### config.mk
export PLATFORM = ihp-sg13g2
export DESIGN_NAME = vec_add
export DESIGN_NICKNAME = d
export VERILOG_FILES = /design/src/rtl/vec_add_pkg.sv /design/src/rtl/fp32_add.sv /design/src/rtl/vec_add.sv
export SDC_FILE = /design/constraint.sdc
export NUM_CORES = 1
export LEC_CHECK = 0
export CORE_ASPECT_RATIO = 0.6
export CORE_MARGIN = 20
export CORE_UTILIZATION = 40
export DETAILED_ROUTE_END_ITERATION = 6
export DONT_BUFFER_PORTS = 1
export GPL_TIMING_DRIVEN = 0
export HOLD_SLACK_MARGIN = 0.06
export PLACE_DENSITY = 0.66
export RECOVER_POWER = 25
export SYNTH_ARGS = -nofsm -noshare
export SYNTH_HDL_FRONTEND = slang
export SYNTH_SLANG_ARGS = --single-unit
### constraint.sdc
create_clock -name ap_clk -period 5.7 [get_ports ap_clk]
set_clock_uncertainty 0.1 [all_clocks]
set_input_delay 0.285 -clock ap_clk [delete_from_list [all_inputs] [get_ports ap_clk]]
set_output_delay 0.285 -clock ap_clk [all_outputs]
set_load 0.1 [all_outputs]
### src/rtl/vec_add_pkg.sv
// Shared definitions for the vec_add streaming fp32 adder:
// control FSM states, fp32 field layout and a leading-zero counter
// used by the adder's normalize stage.
package vec_add_pkg;

    typedef enum logic [2:0] {
        ST_IDLE,
        ST_READ,
        ST_ADD,
        ST_WRITE,
        ST_WRITE_EOT,
        ST_DONE
    } state_t;

    localparam int FP_EXP_W = 8;
    localparam int FP_MAN_W = 23;
    localparam int FP_BIAS  = 127;

    localparam logic [FP_EXP_W-1:0] FP_EXP_MAX = '1;
    localparam logic [31:0]         FP32_QNAN  = 32'h7FC00000;

    // Number of leading zeros in a 27-bit significand (hidden + mantissa + G/R/S).
    function automatic logic [4:0] lzc27(input logic [26:0] v);
        logic [4:0] cnt;
        logic       found;
        cnt   = 5'd0;
        found = 1'b0;
        for (int i = 26; i >= 0; i--) begin
            if (!found) begin
                if (v[i]) begin
                    found = 1'b1;
                end else begin
                    cnt = cnt + 5'd1;
                end
            end
        end
        return cnt;
    endfunction

endpackage

### src/rtl/fp32_add.sv
// Pipelined IEEE-754 single-precision adder.
// Stage 1: unpack, special-case detection, operand swap and alignment.
// Stage 2: add/subtract and normalize.
// Stage 3: round-to-nearest-even and pack.
// Subnormals flush to signed zero, NaN results are canonical, overflow gives inf.
// The pipeline only advances while 'en' is high so the result holds afterwards.
// Depths above three are padded with plain delay stages; below three is unsupported.
module fp32_add
    import vec_add_pkg::*;
#(
    parameter int ADD_LAT = 3
) (
    input  logic        ap_clk,
    input  logic        ap_rst,
    input  logic        en,
    input  logic [31:0] a,
    input  logic [31:0] b,
    output logic [31:0] sum
);

    // hidden bit + mantissa + guard, round, sticky
    localparam int SIG_W = FP_MAN_W + 4;

    // ---------------- stage 1: unpack / specials / align ----------------
    logic                a_sign, b_sign;
    logic [FP_EXP_W-1:0] a_exp, b_exp;
    logic [FP_MAN_W-1:0] a_man, b_man;
    logic                a_zero, b_zero, a_inf, b_inf, a_nan, b_nan;
    logic                swap;
    logic                big_sign;
    logic [FP_EXP_W-1:0] big_exp, small_exp, exp_diff;
    logic [FP_MAN_W-1:0] big_man, small_man;
    logic [4:0]          shamt;
    logic [SIG_W-1:0]    big_sig, small_sig, small_aln;
    logic [SIG_W+31:0]   wide;
    logic                s1_special_d;
    logic [31:0]         s1_val_d;

    assign a_sign = a[31];
    assign a_exp  = a[30:23];
    assign a_man  = a[22:0];
    assign b_sign = b[31];
    assign b_exp  = b[30:23];
    assign b_man  = b[22:0];

    assign a_zero = (a_exp == '0);
    assign b_zero = (b_exp == '0);
    assign a_inf  = (a_exp == FP_EXP_MAX) && (a_man == '0);
    assign b_inf  = (b_exp == FP_EXP_MAX) && (b_man == '0);
    assign a_nan  = (a_exp == FP_EXP_MAX) && (a_man != '0);
    assign b_nan  = (b_exp == FP_EXP_MAX) && (b_man != '0);

    assign swap      = {b_exp, b_man} > {a_exp, a_man};
    assign big_sign  = swap ? b_sign : a_sign;
    assign big_exp   = swap ? b_exp  : a_exp;
    assign big_man   = swap ? b_man  : a_man;
    assign small_exp = swap ? a_exp  : b_exp;
    assign small_man = swap ? a_man  : b_man;

    assign big_sig   = {1'b1, big_man, 3'b000};
    assign small_sig = {1'b1, small_man, 3'b000};
    assign exp_diff  = big_exp - small_exp;
    assign shamt     = (exp_diff > 8'd31) ? 5'd31 : exp_diff[4:0];
    assign wide      = {small_sig, 32'b0} >> shamt;
    assign small_aln = wide[SIG_W+31:32] | {{(SIG_W-1){1'b0}}, |wide[31:0]};

    // Resolve NaN/inf/zero operands up front so later stages just pass them through
    always_comb begin
        s1_special_d = 1'b1;
        s1_val_d     = '0;
        if (a_nan || b_nan || (a_inf && b_inf && (a_sign != b_sign))) begin
            s1_val_d = FP32_QNAN;
        end else if (a_inf) begin
            s1_val_d = {a_sign, FP_EXP_MAX, {FP_MAN_W{1'b0}}};
        end else if (b_inf) begin
            s1_val_d = {b_sign, FP_EXP_MAX, {FP_MAN_W{1'b0}}};
        end else if (a_zero && b_zero) begin
            s1_val_d = {a_sign & b_sign, 31'b0};
        end else if (a_zero) begin
            s1_val_d = b;
        end else if (b_zero) begin
            s1_val_d = a;
        end else begin
            s1_special_d = 1'b0;
        end
    end

    logic                s1_special;
    logic [31:0]         s1_val;
    logic                s1_sign, s1_sub;
    logic [FP_EXP_W-1:0] s1_exp;
    logic [SIG_W-1:0]    s1_big, s1_small;

    // Stage 1 register: aligned operands ordered by magnitude
    always_ff @(posedge ap_clk or posedge ap_rst) begin
        if (ap_rst) begin
            s1_special <= 1'b0;
            s1_val     <= '0;
            s1_sign    <= 1'b0;
            s1_sub     <= 1'b0;
            s1_exp     <= '0;
            s1_big     <= '0;
            s1_small   <= '0;
        end else if (en) begin
            s1_special <= s1_special_d;
            s1_val     <= s1_val_d;
            s1_sign    <= big_sign;
            s1_sub     <= a_sign ^ b_sign;
            s1_exp     <= big_exp;
            s1_big     <= big_sig;
            s1_small   <= small_aln;
        end
    end

    // ---------------- stage 2: add/sub and normalize ----------------
    logic [SIG_W:0]    raw;
    logic [4:0]        lz;
    logic              s2_special_d;
    logic [31:0]       s2_val_d;
    logic signed [9:0] s2_exp_d;
    logic [SIG_W-1:0]  s2_norm_d;

    assign raw = s1_sub ? ({1'b0, s1_big} - {1'b0, s1_small})
                        : ({1'b0, s1_big} + {1'b0, s1_small});
    assign lz  = lzc27(raw[SIG_W-1:0]);

    // Bring the leading one to the hidden-bit position, keeping sticky on right shifts
    always_comb begin
        s2_special_d = s1_special;
        s2_val_d     = s1_val;
        s2_exp_d     = '0;
        s2_norm_d    = '0;
        if (!s1_special) begin
            if (raw == '0) begin
                s2_special_d = 1'b1;
                s2_val_d     = '0;
            end else if (raw[SIG_W]) begin
                s2_norm_d = {raw[SIG_W:2], raw[1] | raw[0]};
                s2_exp_d  = $signed({2'b00, s1_exp}) + 10'sd1;
            end else begin
                s2_norm_d = raw[SIG_W-1:0] << lz;
                s2_exp_d  = $signed({2'b00, s1_exp}) - $signed({5'b00000, lz});
            end
            if ((raw != '0) && (s2_exp_d <= 10'sd0)) begin
                s2_special_d = 1'b1;
                s2_val_d     = {s1_sign, 31'b0};
            end
        end
    end

    logic              s2_special;
    logic [31:0]       s2_val;
    logic              s2_sign;
    logic signed [9:0] s2_exp;
    logic [SIG_W-1:0]  s2_norm;

    // Stage 2 register: normalized significand and biased exponent
    always_ff @(posedge ap_clk or posedge ap_rst) begin
        if (ap_rst) begin
            s2_special <= 1'b0;
            s2_val     <= '0;
            s2_sign    <= 1'b0;
            s2_exp     <= '0;
            s2_norm    <= '0;
        end else if (en) begin
            s2_special <= s2_special_d;
            s2_val     <= s2_val_d;
            s2_sign    <= s1_sign;
            s2_exp     <= s2_exp_d;
            s2_norm    <= s2_norm_d;
        end
    end

    // ---------------- stage 3: round and pack ----------------
    logic [23:0]       mant24;
    logic              rnd_up;
    logic [24:0]       mant_r;
    logic signed [9:0] exp_r;
    logic [22:0]       man_f;
    logic [31:0]       res_d;

    assign mant24 = s2_norm[SIG_W-1:3];
    assign rnd_up = s2_norm[2] & (s2_norm[1] | s2_norm[0] | mant24[0]);
    assign mant_r = {1'b0, mant24} + {24'b0, rnd_up};
    assign exp_r  = mant_r[24] ? (s2_exp + 10'sd1) : s2_exp;
    assign man_f  = mant_r[24] ? mant_r[23:1] : mant_r[22:0];

    // Pack the final word, saturating exponent overflow to infinity
    always_comb begin
        res_d = '0;
        if (s2_special) begin
            res_d = s2_val;
        end else if (exp_r >= 10'sd255) begin
            res_d = {s2_sign, FP_EXP_MAX, {FP_MAN_W{1'b0}}};
        end else begin
            res_d = {s2_sign, exp_r[7:0], man_f};
        end
    end

    logic [31:0] res_q;

    // Stage 3 register: packed fp32 result
    always_ff @(posedge ap_clk or posedge ap_rst) begin
        if (ap_rst) begin
            res_q <= '0;
        end else if (en) begin
            res_q <= res_d;
        end
    end

    generate
        if (ADD_LAT > 3) begin : g_extra
            logic [31:0] dly_q [ADD_LAT-3];

            // Padding stages for deeper pipeline configurations
            always_ff @(posedge ap_clk or posedge ap_rst) begin
                if (ap_rst) begin
                    for (int i = 0; i < ADD_LAT-3; i++) begin
                        dly_q[i] <= '0;
                    end
                end else if (en) begin
                    dly_q[0] <= res_q;
                    for (int i = 1; i < ADD_LAT-3; i++) begin
                        dly_q[i] <= dly_q[i-1];
                    end
                end
            end

            assign sum = dly_q[ADD_LAT-4];
        end else begin : g_base
            assign sum = res_q;
        end
    endgenerate

endmodule

### src/rtl/vec_add.sv
// Streaming fp32 vector adder kernel with an HLS-style block control interface.
// Pops one pair from a_s/b_s, adds it in fp32_add, pushes the sum to c, and
// repeats until an EOT head is popped, which is forwarded to c before done.
// Handshake strobes are combinational from state and the FIFO flags so a
// pop or push can never happen against an empty or full FIFO.
module vec_add
    import vec_add_pkg::*;
#(
    parameter int DATA_W  = 32,
    parameter int ADD_LAT = 3
) (
    input  logic              ap_clk,
    input  logic              ap_rst,
    input  logic              ap_start,
    output logic              ap_done,
    output logic              ap_ready,
    output logic              ap_idle,
    input  logic [63:0]       n,
    input  logic [DATA_W-1:0] a_s_dout,
    input  logic              a_s_dout_eot,
    input  logic              a_s_empty_n,
    output logic              a_s_read,
    input  logic [DATA_W-1:0] b_s_dout,
    input  logic              b_s_dout_eot,
    input  logic              b_s_empty_n,
    output logic              b_s_read,
    output logic [DATA_W-1:0] c_din,
    output logic              c_din_eot,
    input  logic              c_full_n,
    output logic              c_write
);

    localparam int CNT_W = $clog2(ADD_LAT + 1);

    state_t              state;
    logic [DATA_W-1:0]   a_q, b_q;
    logic [63:0]         n_unused_q;
    logic [CNT_W-1:0]    lat_cnt;
    logic [DATA_W-1:0]   sum;
    logic                pop;
    logic                add_en;

    assign pop    = (state == ST_READ) && a_s_empty_n && b_s_empty_n;
    assign add_en = (state == ST_ADD);

    fp32_add #(
        .ADD_LAT (ADD_LAT)
    ) u_add (
        .ap_clk (ap_clk),
        .ap_rst (ap_rst),
        .en     (add_en),
        .a      (a_q),
        .b      (b_q),
        .sum    (sum)
    );

    // Control FSM: one element per pass through READ -> ADD -> WRITE
    always_ff @(posedge ap_clk or posedge ap_rst) begin
        if (ap_rst) begin
            state      <= ST_IDLE;
            a_q        <= '0;
            b_q        <= '0;
            n_unused_q <= '0;
            lat_cnt    <= '0;
        end else begin
            case (state)
                ST_IDLE: begin
                    if (ap_start) begin
                        n_unused_q <= n;
                        state      <= ST_READ;
                    end
                end
                ST_READ: begin
                    if (pop) begin
                        a_q     <= a_s_dout;
                        b_q     <= b_s_dout;
                        lat_cnt <= '0;
                        state   <= (a_s_dout_eot || b_s_dout_eot) ? ST_WRITE_EOT : ST_ADD;
                    end
                end
                ST_ADD: begin
                    if (lat_cnt == CNT_W'(ADD_LAT - 1)) begin
                        state <= ST_WRITE;
                    end else begin
                        lat_cnt <= lat_cnt + 1'b1;
                    end
                end
                ST_WRITE: begin
                    if (c_full_n) begin
                        state <= ST_READ;
                    end
                end
                ST_WRITE_EOT: begin
                    if (c_full_n) begin
                        state <= ST_DONE;
                    end
                end
                ST_DONE: begin
                    state <= ST_IDLE;
                end
                default: begin
                    state <= ST_IDLE;
                end
            endcase
        end
    end

    assign ap_idle   = (state == ST_IDLE);
    assign ap_done   = (state == ST_DONE);
    assign ap_ready  = (state == ST_DONE);
    assign a_s_read  = pop;
    assign b_s_read  = pop;
    assign c_write   = ((state == ST_WRITE) || (state == ST_WRITE_EOT)) && c_full_n;
    assign c_din     = (state == ST_WRITE) ? sum : '0;
    assign c_din_eot = (state == ST_WRITE_EOT);

endmodule

==> results of run 1 <==
==> per-stage QoR <==
stage,hold WS (ns),setup slack (ns),utilization [%]
floorplan,0.1616,0.6151,-
global placement,0.1755,-1.162,40.62
detailed placement,0.1758,-0.1825,42.22
CTS,0.1064,0.04448,45.73
global route,0.1297,-0.04641,45.87
finish,0.1621,0.1701,45.87
==> per-layer routing <==
| layer | share of wire (%) | wire length (um) | vias up | track usage (%) |
|---|---|---|---|---|
| Metal3 | 54 | 63220 | 1063 | 23.42 |
| Metal2 | 38 | 45450 | 10414 | 22.08 |
| Metal4 | 5.0 | 5911 | 141 | 0.6116 |
| Metal1 | - | - | 10588 | - |
| Metal5 | 3.0 | 3557 | - | 1.145 |
==> synthesized netlist by cell type <==
cell type and count:
and2_1 97, mux2_1 170, nor2b_1 53, and4_1 18
nor2_1 188, buf_8 18, or3_2 1, a22oi_1 156
buf_4 29, a21oi_1 114, and3_2 1, nor3_2 5
nand2b_2 2, buf_1 272, a21o_1 51, or4_1 13
inv_2 2, buf_16 3, nor4_1 32, o21ai_1 290
inv_1 109, nand2_1 352, mux4_1 26, nand3_1 72
and3_1 9, nor3_1 54, nand2b_1 63, xnor2_1 57
nand4_1 32, a21oi_2 4, a221oi_1 76, nand3b_1 10
or3_1 17, xor2_1 46, nor4_2 2, nor2b_2 2
nor2_2 1, dfrbpq_1 266, buf_2 51, or2_1 32
==> critical path, delay by kind of cell (launching register included) <==
family | cells | cell delay [ns]
compound gates | 13 | 1.87
buf+inv | 16 | 2.03
flops | 1 | 0.18
mux | 2 | 0.51
simple gates | 5 | 0.74
==> cells in the final DEF (no fill, tap or decap), drive strengths merged, types with 46 or more instances in the layout <==
cell type,count
a221oi,76
and2,97
nand3,72
a21oi,118
nand2,352
xor2,46
dfrbpq,266
a21o,51
nor2b,55
dlygate4sd3,64
buf,655
mux2,170
nor3,59
xnor2,57
a22oi,156
o21ai,290
inv,111
nand2b,65
nor2,189
==> how the worst max path moves through the flow <==
stage | start | endpoint | slack [ns] | cells after the start
6_report | u_add.s1_small[0]$_DFFE_PP0P_ | u_add.s2_norm[25]$_DFFE_PP0P_ | 0.17 | 36
5_1_grt | u_add.s1_small[7]$_DFFE_PP0P_ | u_add.s2_val[23]$_DFFE_PP0P_ | -0.05 | 38
4_1_cts | u_add.s1_big[5]$_DFFE_PP0P_ | u_add.s2_val[11]$_DFFE_PP0P_ | 0.04 | 41
3_5_place_dp | u_add.s1_big[5]$_DFFE_PP0P_ | u_add.s2_val[11]$_DFFE_PP0P_ | -0.18 | 37
3_3_place_gp | ap_rst | u_add.s1_big[20]$_DFFE_PP0P_ | -1.16 | 1
2_1_floorplan | ap_rst | a_q[0]$_DFFE_PP0P_ | 0.62 | 1
==> cells by family after synthesis <==
family	after synthesis	share of synthesized area [%]
mux	196	10.48
simple gates	1056	23.41
xor+xnor	103	3.843
flops	266	33.50
buf+inv	484	10.35
compound gates	691	18.42
==> state kept, by name (all words and copies together) (netlist names) <==
signal and flops:
a_q 32, b_q 32, lat_cnt 2, state 3
u_add.s1_big 24, u_add.s1_exp 8, u_add.s1_sign 1, u_add.s1_small 27
u_add.s1_special 1, u_add.s1_sub 1, u_add.s1_val 32, u_add.s2_exp 10
u_add.s2_norm 27, u_add.s2_sign 1, u_add.s2_special 1, u_add.s2_val 32
u_add.sum 32
==> timing repair <==
action / 4_1_cts / 5_1_grt
endpoints found under the hold margin: 64 / 0
pin swaps: 6 / 11
gates resized for setup: 3 / 13
hold buffers: 64 / 0
endpoints found under the setup margin: 37 / 46
setup buffers: 6 / 12
==> cell type report <==
cell class / instances / area (um2) / share of cell area, %
inverter: 111 / 607.8 / 1.383
clock buffer: 50 / 2268 / 5.162
sequential: 266 / 13030 / 29.66
timing repair buffer: 296 / 2756 / 6.272
multi-input combinational: 2046 / 21850 / 49.73
buffer: 373 / 3424 / 7.792
==> metrics.cfg, run 1 <==
[cts]
clk_path_buf_depth=3
root_buffer=buf_16
clk_pin_slew_ns=0.03
htreeDepth=3
cts_buffers=43
clkSinkCount=266
tritoncts=built
insertion_delay_ns=0.28

[global_route]
grt_start_max_net_pins=11
antenna_found_initial=0
overflow=0
grt_pass1_vias=22034
grt_pass1_wl_um=170900
grt_usage_pct=11.90

[placed_design]
place_hpwl_um=97680
place.gp.congestion=0.5690
place_area_um2=40440
numPortBuffers=0
dp_cells=3007

[sta]
fin_crit_ns=5.530
drv_fanout=0
tightest_slew_ns=1.287
hold_viol=0
max-slew-margin-rel_pct=48.65
finalSetupViolations=0
max_freq_mhz=180.8
slew_violations=0
fin_crit_sh_pct=97.02
setup_tns_ns=0

[setup_path]
cp_slowest_cell=mux4_1
crit_arrival_ns=5.59
cpPeakStageDelay_ns=0.34
ff2ff_path_depth=36
r2r-end=u_add.s2_norm[25]$_DFFE_PP0P_
cpMostUsedCell=a221oi_1
endpoint_kind=flip-flop
cp_max_fo=8
r2r_slack_ns=0.17
critical_path_class=reg -> reg
required_ns=5.76
startpoint_type=flip-flop
worstReg2RegStart=u_add.s1_small[0]$_DFFE_PP0P_

[yosys]
ys_ff_latch=266
yosysSeqAreaShare_pct=33.50
yosysWarnings=1
syn_avg_cell_area_um2=13.91
syn_inst=2796
synth_cell_types=40
synthesis.nets=2932
yosysTopAreaCell=dfrbpq_1
yosys.area.top_type_share_pct=33.50
synthTopCellsByArea=dfrbpq_1 (33%), mux2_1 (7.9%), o21ai_1 (6.8%)
syn_area_um2=38910

[layout]
fin_nets=3273
fin_cells=3142
drive_above_1_share_pct=5.952
syn_to_final_growth_pct=12.94
final_cell_area_um2=43940
fillers=5764
diodes=0

[floorplanning]
dieWidth_um=442.6
initial_core_util_pct=40.62
io_pins=175
die-area_um2=124600
core_area_um2=95790
die_y_um=281.6
taps=0
rows=63

[detailed_routing]
drc=0
wl_per_cell_um=37.60
drt_wl_total_um=118100
final_antenna_net_count=0
firstDrtPassIters=5
vias_per_cell=7.067
initialDrtViolationCount=1571
vias=22206

[min_path]
min_from=b_s_dout_eot
min_path_type=in -> reg
worstHoldEndpoint=state[1]$_DFFE_PP0P_
holdPathStages=3

[outcome]
status=finished, final reports clean

[run]
max-cap-violations=0

Power of run 1 is not shown: default switching activity piles up to over one toggle a cycle in this logic, so the estimate is an artifact.
==> run 2: changes to the inputs <==
REMOVE_ABC_BUFFERS = 1   (was not set)
==> metrics.cfg, run 2 (synthesis gave the netlist of run 1 again) <==
[cts]
insertion_delay_ns=0.28  ; about the same
root_buffer=buf_16
htreeDepth=3  ; unchanged
tritoncts=built
clkSinkCount=266  ; unchanged
clk_path_buf_depth=3  ; unchanged
cts_buffers=43  ; unchanged
clk_pin_slew_ns=0.02  ; about the same

[layout]
multi_input_area_um2=21880  ; +0.11%
drive_above_1_share_pct=3.780  ; -2.2 points
final_util_pct=43.44  ; -2.4 points
final_cell_mix=nand2_1 (351), buf_1 (341), o21ai_1 (290)
fillers=5750  ; -0.24%
regArea_um2=13030  ; unchanged
final_common_cell=nand2_1
syn_to_final_growth_pct=6.953
fin_nets=3041  ; -7.1%
final_cell_area_um2=41610  ; -5.3%
diodes=0  ; unchanged

[detailed_routing]
vias_per_cell=7.222  ; +2.2%
wl_per_cell_um=34.62  ; -7.9%
final_antenna_net_count=0  ; unchanged
initialDrtViolationCount=1764  ; +12%
firstDrtPassIters=5  ; unchanged
drc=0  ; unchanged
drt_wl_total_um=100800  ; -15%
vias=21015  ; -5.4%

[sta]
finalSetupViolations=0  ; unchanged
tightest_slew_ns=1.661  ; +0.3733 ns
fin_crit_sh_pct=96.92  ; about the same
setup_tns_ns=0  ; unchanged
hold_viol=0  ; unchanged
max-slew-margin-rel_pct=33.77  ; -15 points
max_freq_mhz=181.0  ; about the same
drv_fanout=0  ; unchanged
fin_crit_ns=5.524  ; -0.005412 ns
slew_violations=0  ; unchanged

[global_route]
overflow=0  ; unchanged
grt_start_max_net_pins=9  ; -2
grt_pass1_wl_um=149400  ; -13%
grt_usage_pct=10.10  ; -1.8 points
grt_pass1_vias=20684  ; -6.1%
antenna_found_initial=0  ; unchanged

[setup_path]
required_ns=5.74  ; -0.02 ns
path_buf_inv=11  ; -5
r2r_slack_ns=0.18  ; about the same
startpoint_type=flip-flop
cpPeakStageDelay_ns=0.34  ; about the same
cp_max_fo=8  ; unchanged
endpoint_kind=flip-flop
cp_slowest_cell=a221oi_1
cp_top_family=compound AO/OA/AOI/OAI gates
crit_arrival_ns=5.57  ; -0.02 ns
critical_path_class=reg -> reg

[min_path]
min_path_type=in -> reg

[placed_design]
place_area_um2=37770  ; -6.6%
numPortBuffers=0  ; unchanged
place.gp.congestion=0.5587  ; -1.8%
place_hpwl_um=81380  ; -17%

[floorplanning]
die_y_um=281.6  ; unchanged
rows=63  ; unchanged
io_pins=175  ; unchanged
die-area_um2=124600  ; unchanged
initial_core_util_pct=40.62  ; unchanged
taps=0  ; unchanged
core_area_um2=95790  ; unchanged
dieWidth_um=442.6  ; unchanged

[outcome]
status=finished, final reports clean

[run]
max-cap-violations=0  ; unchanged

[run 2: tightest hold or removal path, cell delays in order]
cell and delay [ns]:
or2_1 0.07, nor3_1 0.04, a21o_1 0.11
[run 2: worst paths after layout]
check,startpoint,to,depth (start not counted)
max,u_add.s1_small[19]$_DFFE_PP0P_,u_add.s2_val[12]$_DFFE_PP0P_,32
max in group asynchronous,ap_rst,u_add.s1_small[19]$_DFFE_PP0P_,6
max reg2reg,u_add.s1_small[19]$_DFFE_PP0P_,u_add.s2_val[12]$_DFFE_PP0P_,32
min in group asynchronous,ap_rst,u_add.s1_big[24]$_DFFE_PP0P_,2
min,b_s_dout_eot,state[1]$_DFFE_PP0P_,3
min reg2reg,u_add.sum[9]$_DFFE_PP0P_,u_add.sum[9]$_DFFE_PP0P_,2
[run 2: stage by stage]
step	instances	hold slack, ns	worst slack (ns)
final	2910	0.1633	0.1755
after global routing	2910	0.1259	-0.05513
after CTS	2867	0.1072	0.03782
after detailed placement	2738	0.1755	-0.8709
after global placement	2423	0.1699	-2.751
after floorplan	2423	0.1616	-0.5367
[run 2: area by class of cell]
cell class	instances	share of cell area [%]
inverters	111	1.465
multi-input cells	2046	52.57
clock buffers	50	5.450
flip-flops and latches	266	31.32
repair buffers	437	9.196
[run 2: routing by layer]
metal,GRT usage [%],routed length (um),vias to the layer above
Metal1,-,-,10111
Metal3,19.97,54120,1061
Metal2,19.72,40460,9761
Metal4,0.3944,5271,82
Metal5,0.1732,905,-
[run 2: what timing repair did]
item | 4_1_cts | 5_1_grt
hold buffers | 64 | 0
setup buffers | 15 | 43
resized for setup | 2 | 30
pin swaps | 10 | 29
setup endpoints to repair | 39 | 41
hold endpoints to repair | 64 | 0
Power of run 2 is left out for the same reason.
==> run 3: changes to the inputs <==
SETUP_SLACK_MARGIN = 0.2   (was not set)
==> metrics.cfg, run 3 (synthesis gave the netlist of run 1 again) <==
[placed_design]
place.gp.congestion=0.5587  ; unchanged
place_area_um2=37770  ; unchanged
place_hpwl_um=81380  ; unchanged
numPortBuffers=0  ; unchanged

[setup_path]
crit_arrival_ns=5.43  ; -0.14 ns
r2r_slack_ns=0.31  ; +0.14 ns
worstReg2RegStart=u_add.s1_small[19]$_DFFE_PP0P_
cpMostUsedCell=buf_2
endpoint_kind=flip-flop
startpoint=u_add.s1_small[19]$_DFFE_PP0P_
startpoint_type=flip-flop
crit_end=u_add.s2_val[13]$_DFFE_PP0P_
cp_max_fo=8  ; unchanged
r2r-end=u_add.s2_val[13]$_DFFE_PP0P_
cpPeakStageDelay_ns=0.31  ; -0.03 ns
required_ns=5.74  ; about the same
ff2ff_path_depth=35  ; +9.4%
critical_path_class=reg -> reg
cp_slowest_cell=a221oi_1

[min_path]
min_path_type=in -> reg

[sta]
drv_fanout=0  ; unchanged
max-slew-margin-rel_pct=33.77  ; unchanged
slew_violations=0  ; unchanged
grt_setup_unrepaired=false
hold_viol=0  ; unchanged
tightest_slew_ns=1.661  ; +0.0000001192 ns
fin_crit_sh_pct=94.53  ; -2.4 points
finalSetupViolations=0  ; unchanged
max_freq_mhz=185.6  ; +2.5%
fin_crit_ns=5.388  ; -0.1365 ns

[layout]
final_cell_area_um2=41910  ; +0.72%
drive_above_1_share_pct=4.357  ; +0.58 points
fillers=5734  ; -0.28%
fin_nets=3069  ; +0.92%
final_cell_mix=buf_1 (357), nand2_1 (351), o21ai_1 (290)
final_common_cell=buf_1
syn_to_final_growth_pct=7.723
diodes=0  ; unchanged

[floorplanning]
io_pins=175  ; unchanged
die-area_um2=124600  ; unchanged
dieWidth_um=442.6  ; unchanged
die_y_um=281.6  ; unchanged
core_area_um2=95790  ; unchanged
initial_core_util_pct=40.62  ; unchanged
rows=63  ; unchanged
taps=0  ; unchanged

[cts]
insertion_delay_ns=0.28  ; about the same
root_buffer=buf_16
clkSinkCount=266  ; unchanged
htreeDepth=3  ; unchanged
clk_path_buf_depth=3  ; unchanged
cts_buffers=43  ; unchanged
tritoncts=built
clk_pin_slew_ns=0.03  ; about the same

[run]
max-cap-violations=0  ; unchanged

[global_route]
grt_start_max_net_pins=9  ; unchanged
grt_usage_pct=10.13  ; +0.030 points
grt_pass1_vias=20757  ; +0.35%
overflow=0  ; unchanged
grt_pass1_wl_um=149900  ; +0.31%
antenna_found_initial=0  ; unchanged

[detailed_routing]
wl_metal2_um=40420  ; -0.11%
vias=21197  ; +0.87%
initialDrtViolationCount=1585  ; -10%
top_layer=Metal5
firstDrtPassIters=5  ; unchanged
dr_wl_metal4_um=5691  ; +8.0%
vias_per_cell=7.215  ; about the same
dr_wl_metal3_um=54280  ; +0.30%
drc=0  ; unchanged
wl_per_cell_um=34.51  ; -0.33%
drt_wl_total_um=101400  ; +0.63%
final_antenna_net_count=0  ; unchanged

[outcome]
status=finished, final reports clean

-- run 3: cell types whose count changed in the layout (fill, tap and decap cells not counted), sizes merged --
cell	before	now
buf	423	451
-- run 3: cell type report --
class,instances,area (um2),share of cell area [%]
multi-input combinational,2046,21910,52.27
sequential,266,13030,31.09
timing repair buffer,465,4097,9.775
clock buffer,50,2268,5.411
inverter,111,609.6,1.455
-- run 3: routing by layer --
layer	GRT usage [%]	vias to the layer above
Metal4	0.3910	82
Metal5	0.2300	-
Metal1	-	10170
Metal2	19.82	9852
Metal3	19.94	1093
-- run 3: worst min-delay path by stage --
stage          depth (start not counted)  slack [ns]                       from                   endpoint
6_report                               3        0.16               b_s_dout_eot       state[1]$_DFFE_PP0P_
3_5_place_dp                           2        0.18  u_add.sum[12]$_DFFE_PP0P_  u_add.sum[12]$_DFFE_PP0P_
4_1_cts                                3        0.11               b_s_dout_eot       state[2]$_DFFE_PP0P_
3_3_place_gp                           2        0.17   u_add.sum[1]$_DFFE_PP0P_   u_add.sum[1]$_DFFE_PP0P_
5_1_grt                                3        0.13               b_s_dout_eot       state[1]$_DFFE_PP0P_
2_1_floorplan                          2        0.16   u_add.sum[0]$_DFFE_PP0P_   u_add.sum[0]$_DFFE_PP0P_
-- run 3: per-stage QoR --
stage / hold WS, ns / utilization, % / instances / TNS [ns] / setup WS, ns
floorplan: 0.1616 / - / 2423 / -47.16 / -0.5367
global placement: 0.1699 / 37.05 / 2423 / -509.72 / -2.751
detailed placement: 0.1755 / 39.43 / 2738 / -20.58 / -0.8709
CTS: 0.1072 / 43.14 / 2881 / 0 / 0.2185
global route: 0.1259 / 43.75 / 2938 / 0 / 0.1174
finish: 0.1648 / 43.75 / 2938 / 0 / 0.3120
-- run 3: worst max-delay path: cells and delay by family (launching register included) --
kind | cells | cell delay, ns
XOR/XNOR | 1 | 0.11
AO/OA/AOI/OAI | 10 | 1.62
buffers and inverters | 14 | 1.68
flip-flops | 1 | 0.16
AND/OR/NAND/NOR | 10 | 1.60
-- run 3: repair_timing --
action / 4_1_cts / 5_1_grt
hold buffers: 64 / 0
gates resized for setup: 5 / 50
setup endpoints to repair: 48 / 49
pin swaps: 20 / 40
endpoints found under the hold margin: 64 / 0
cloned: 0 / 0
setup buffers: 29 / 57
Power of run 3 is left out for the same reason.
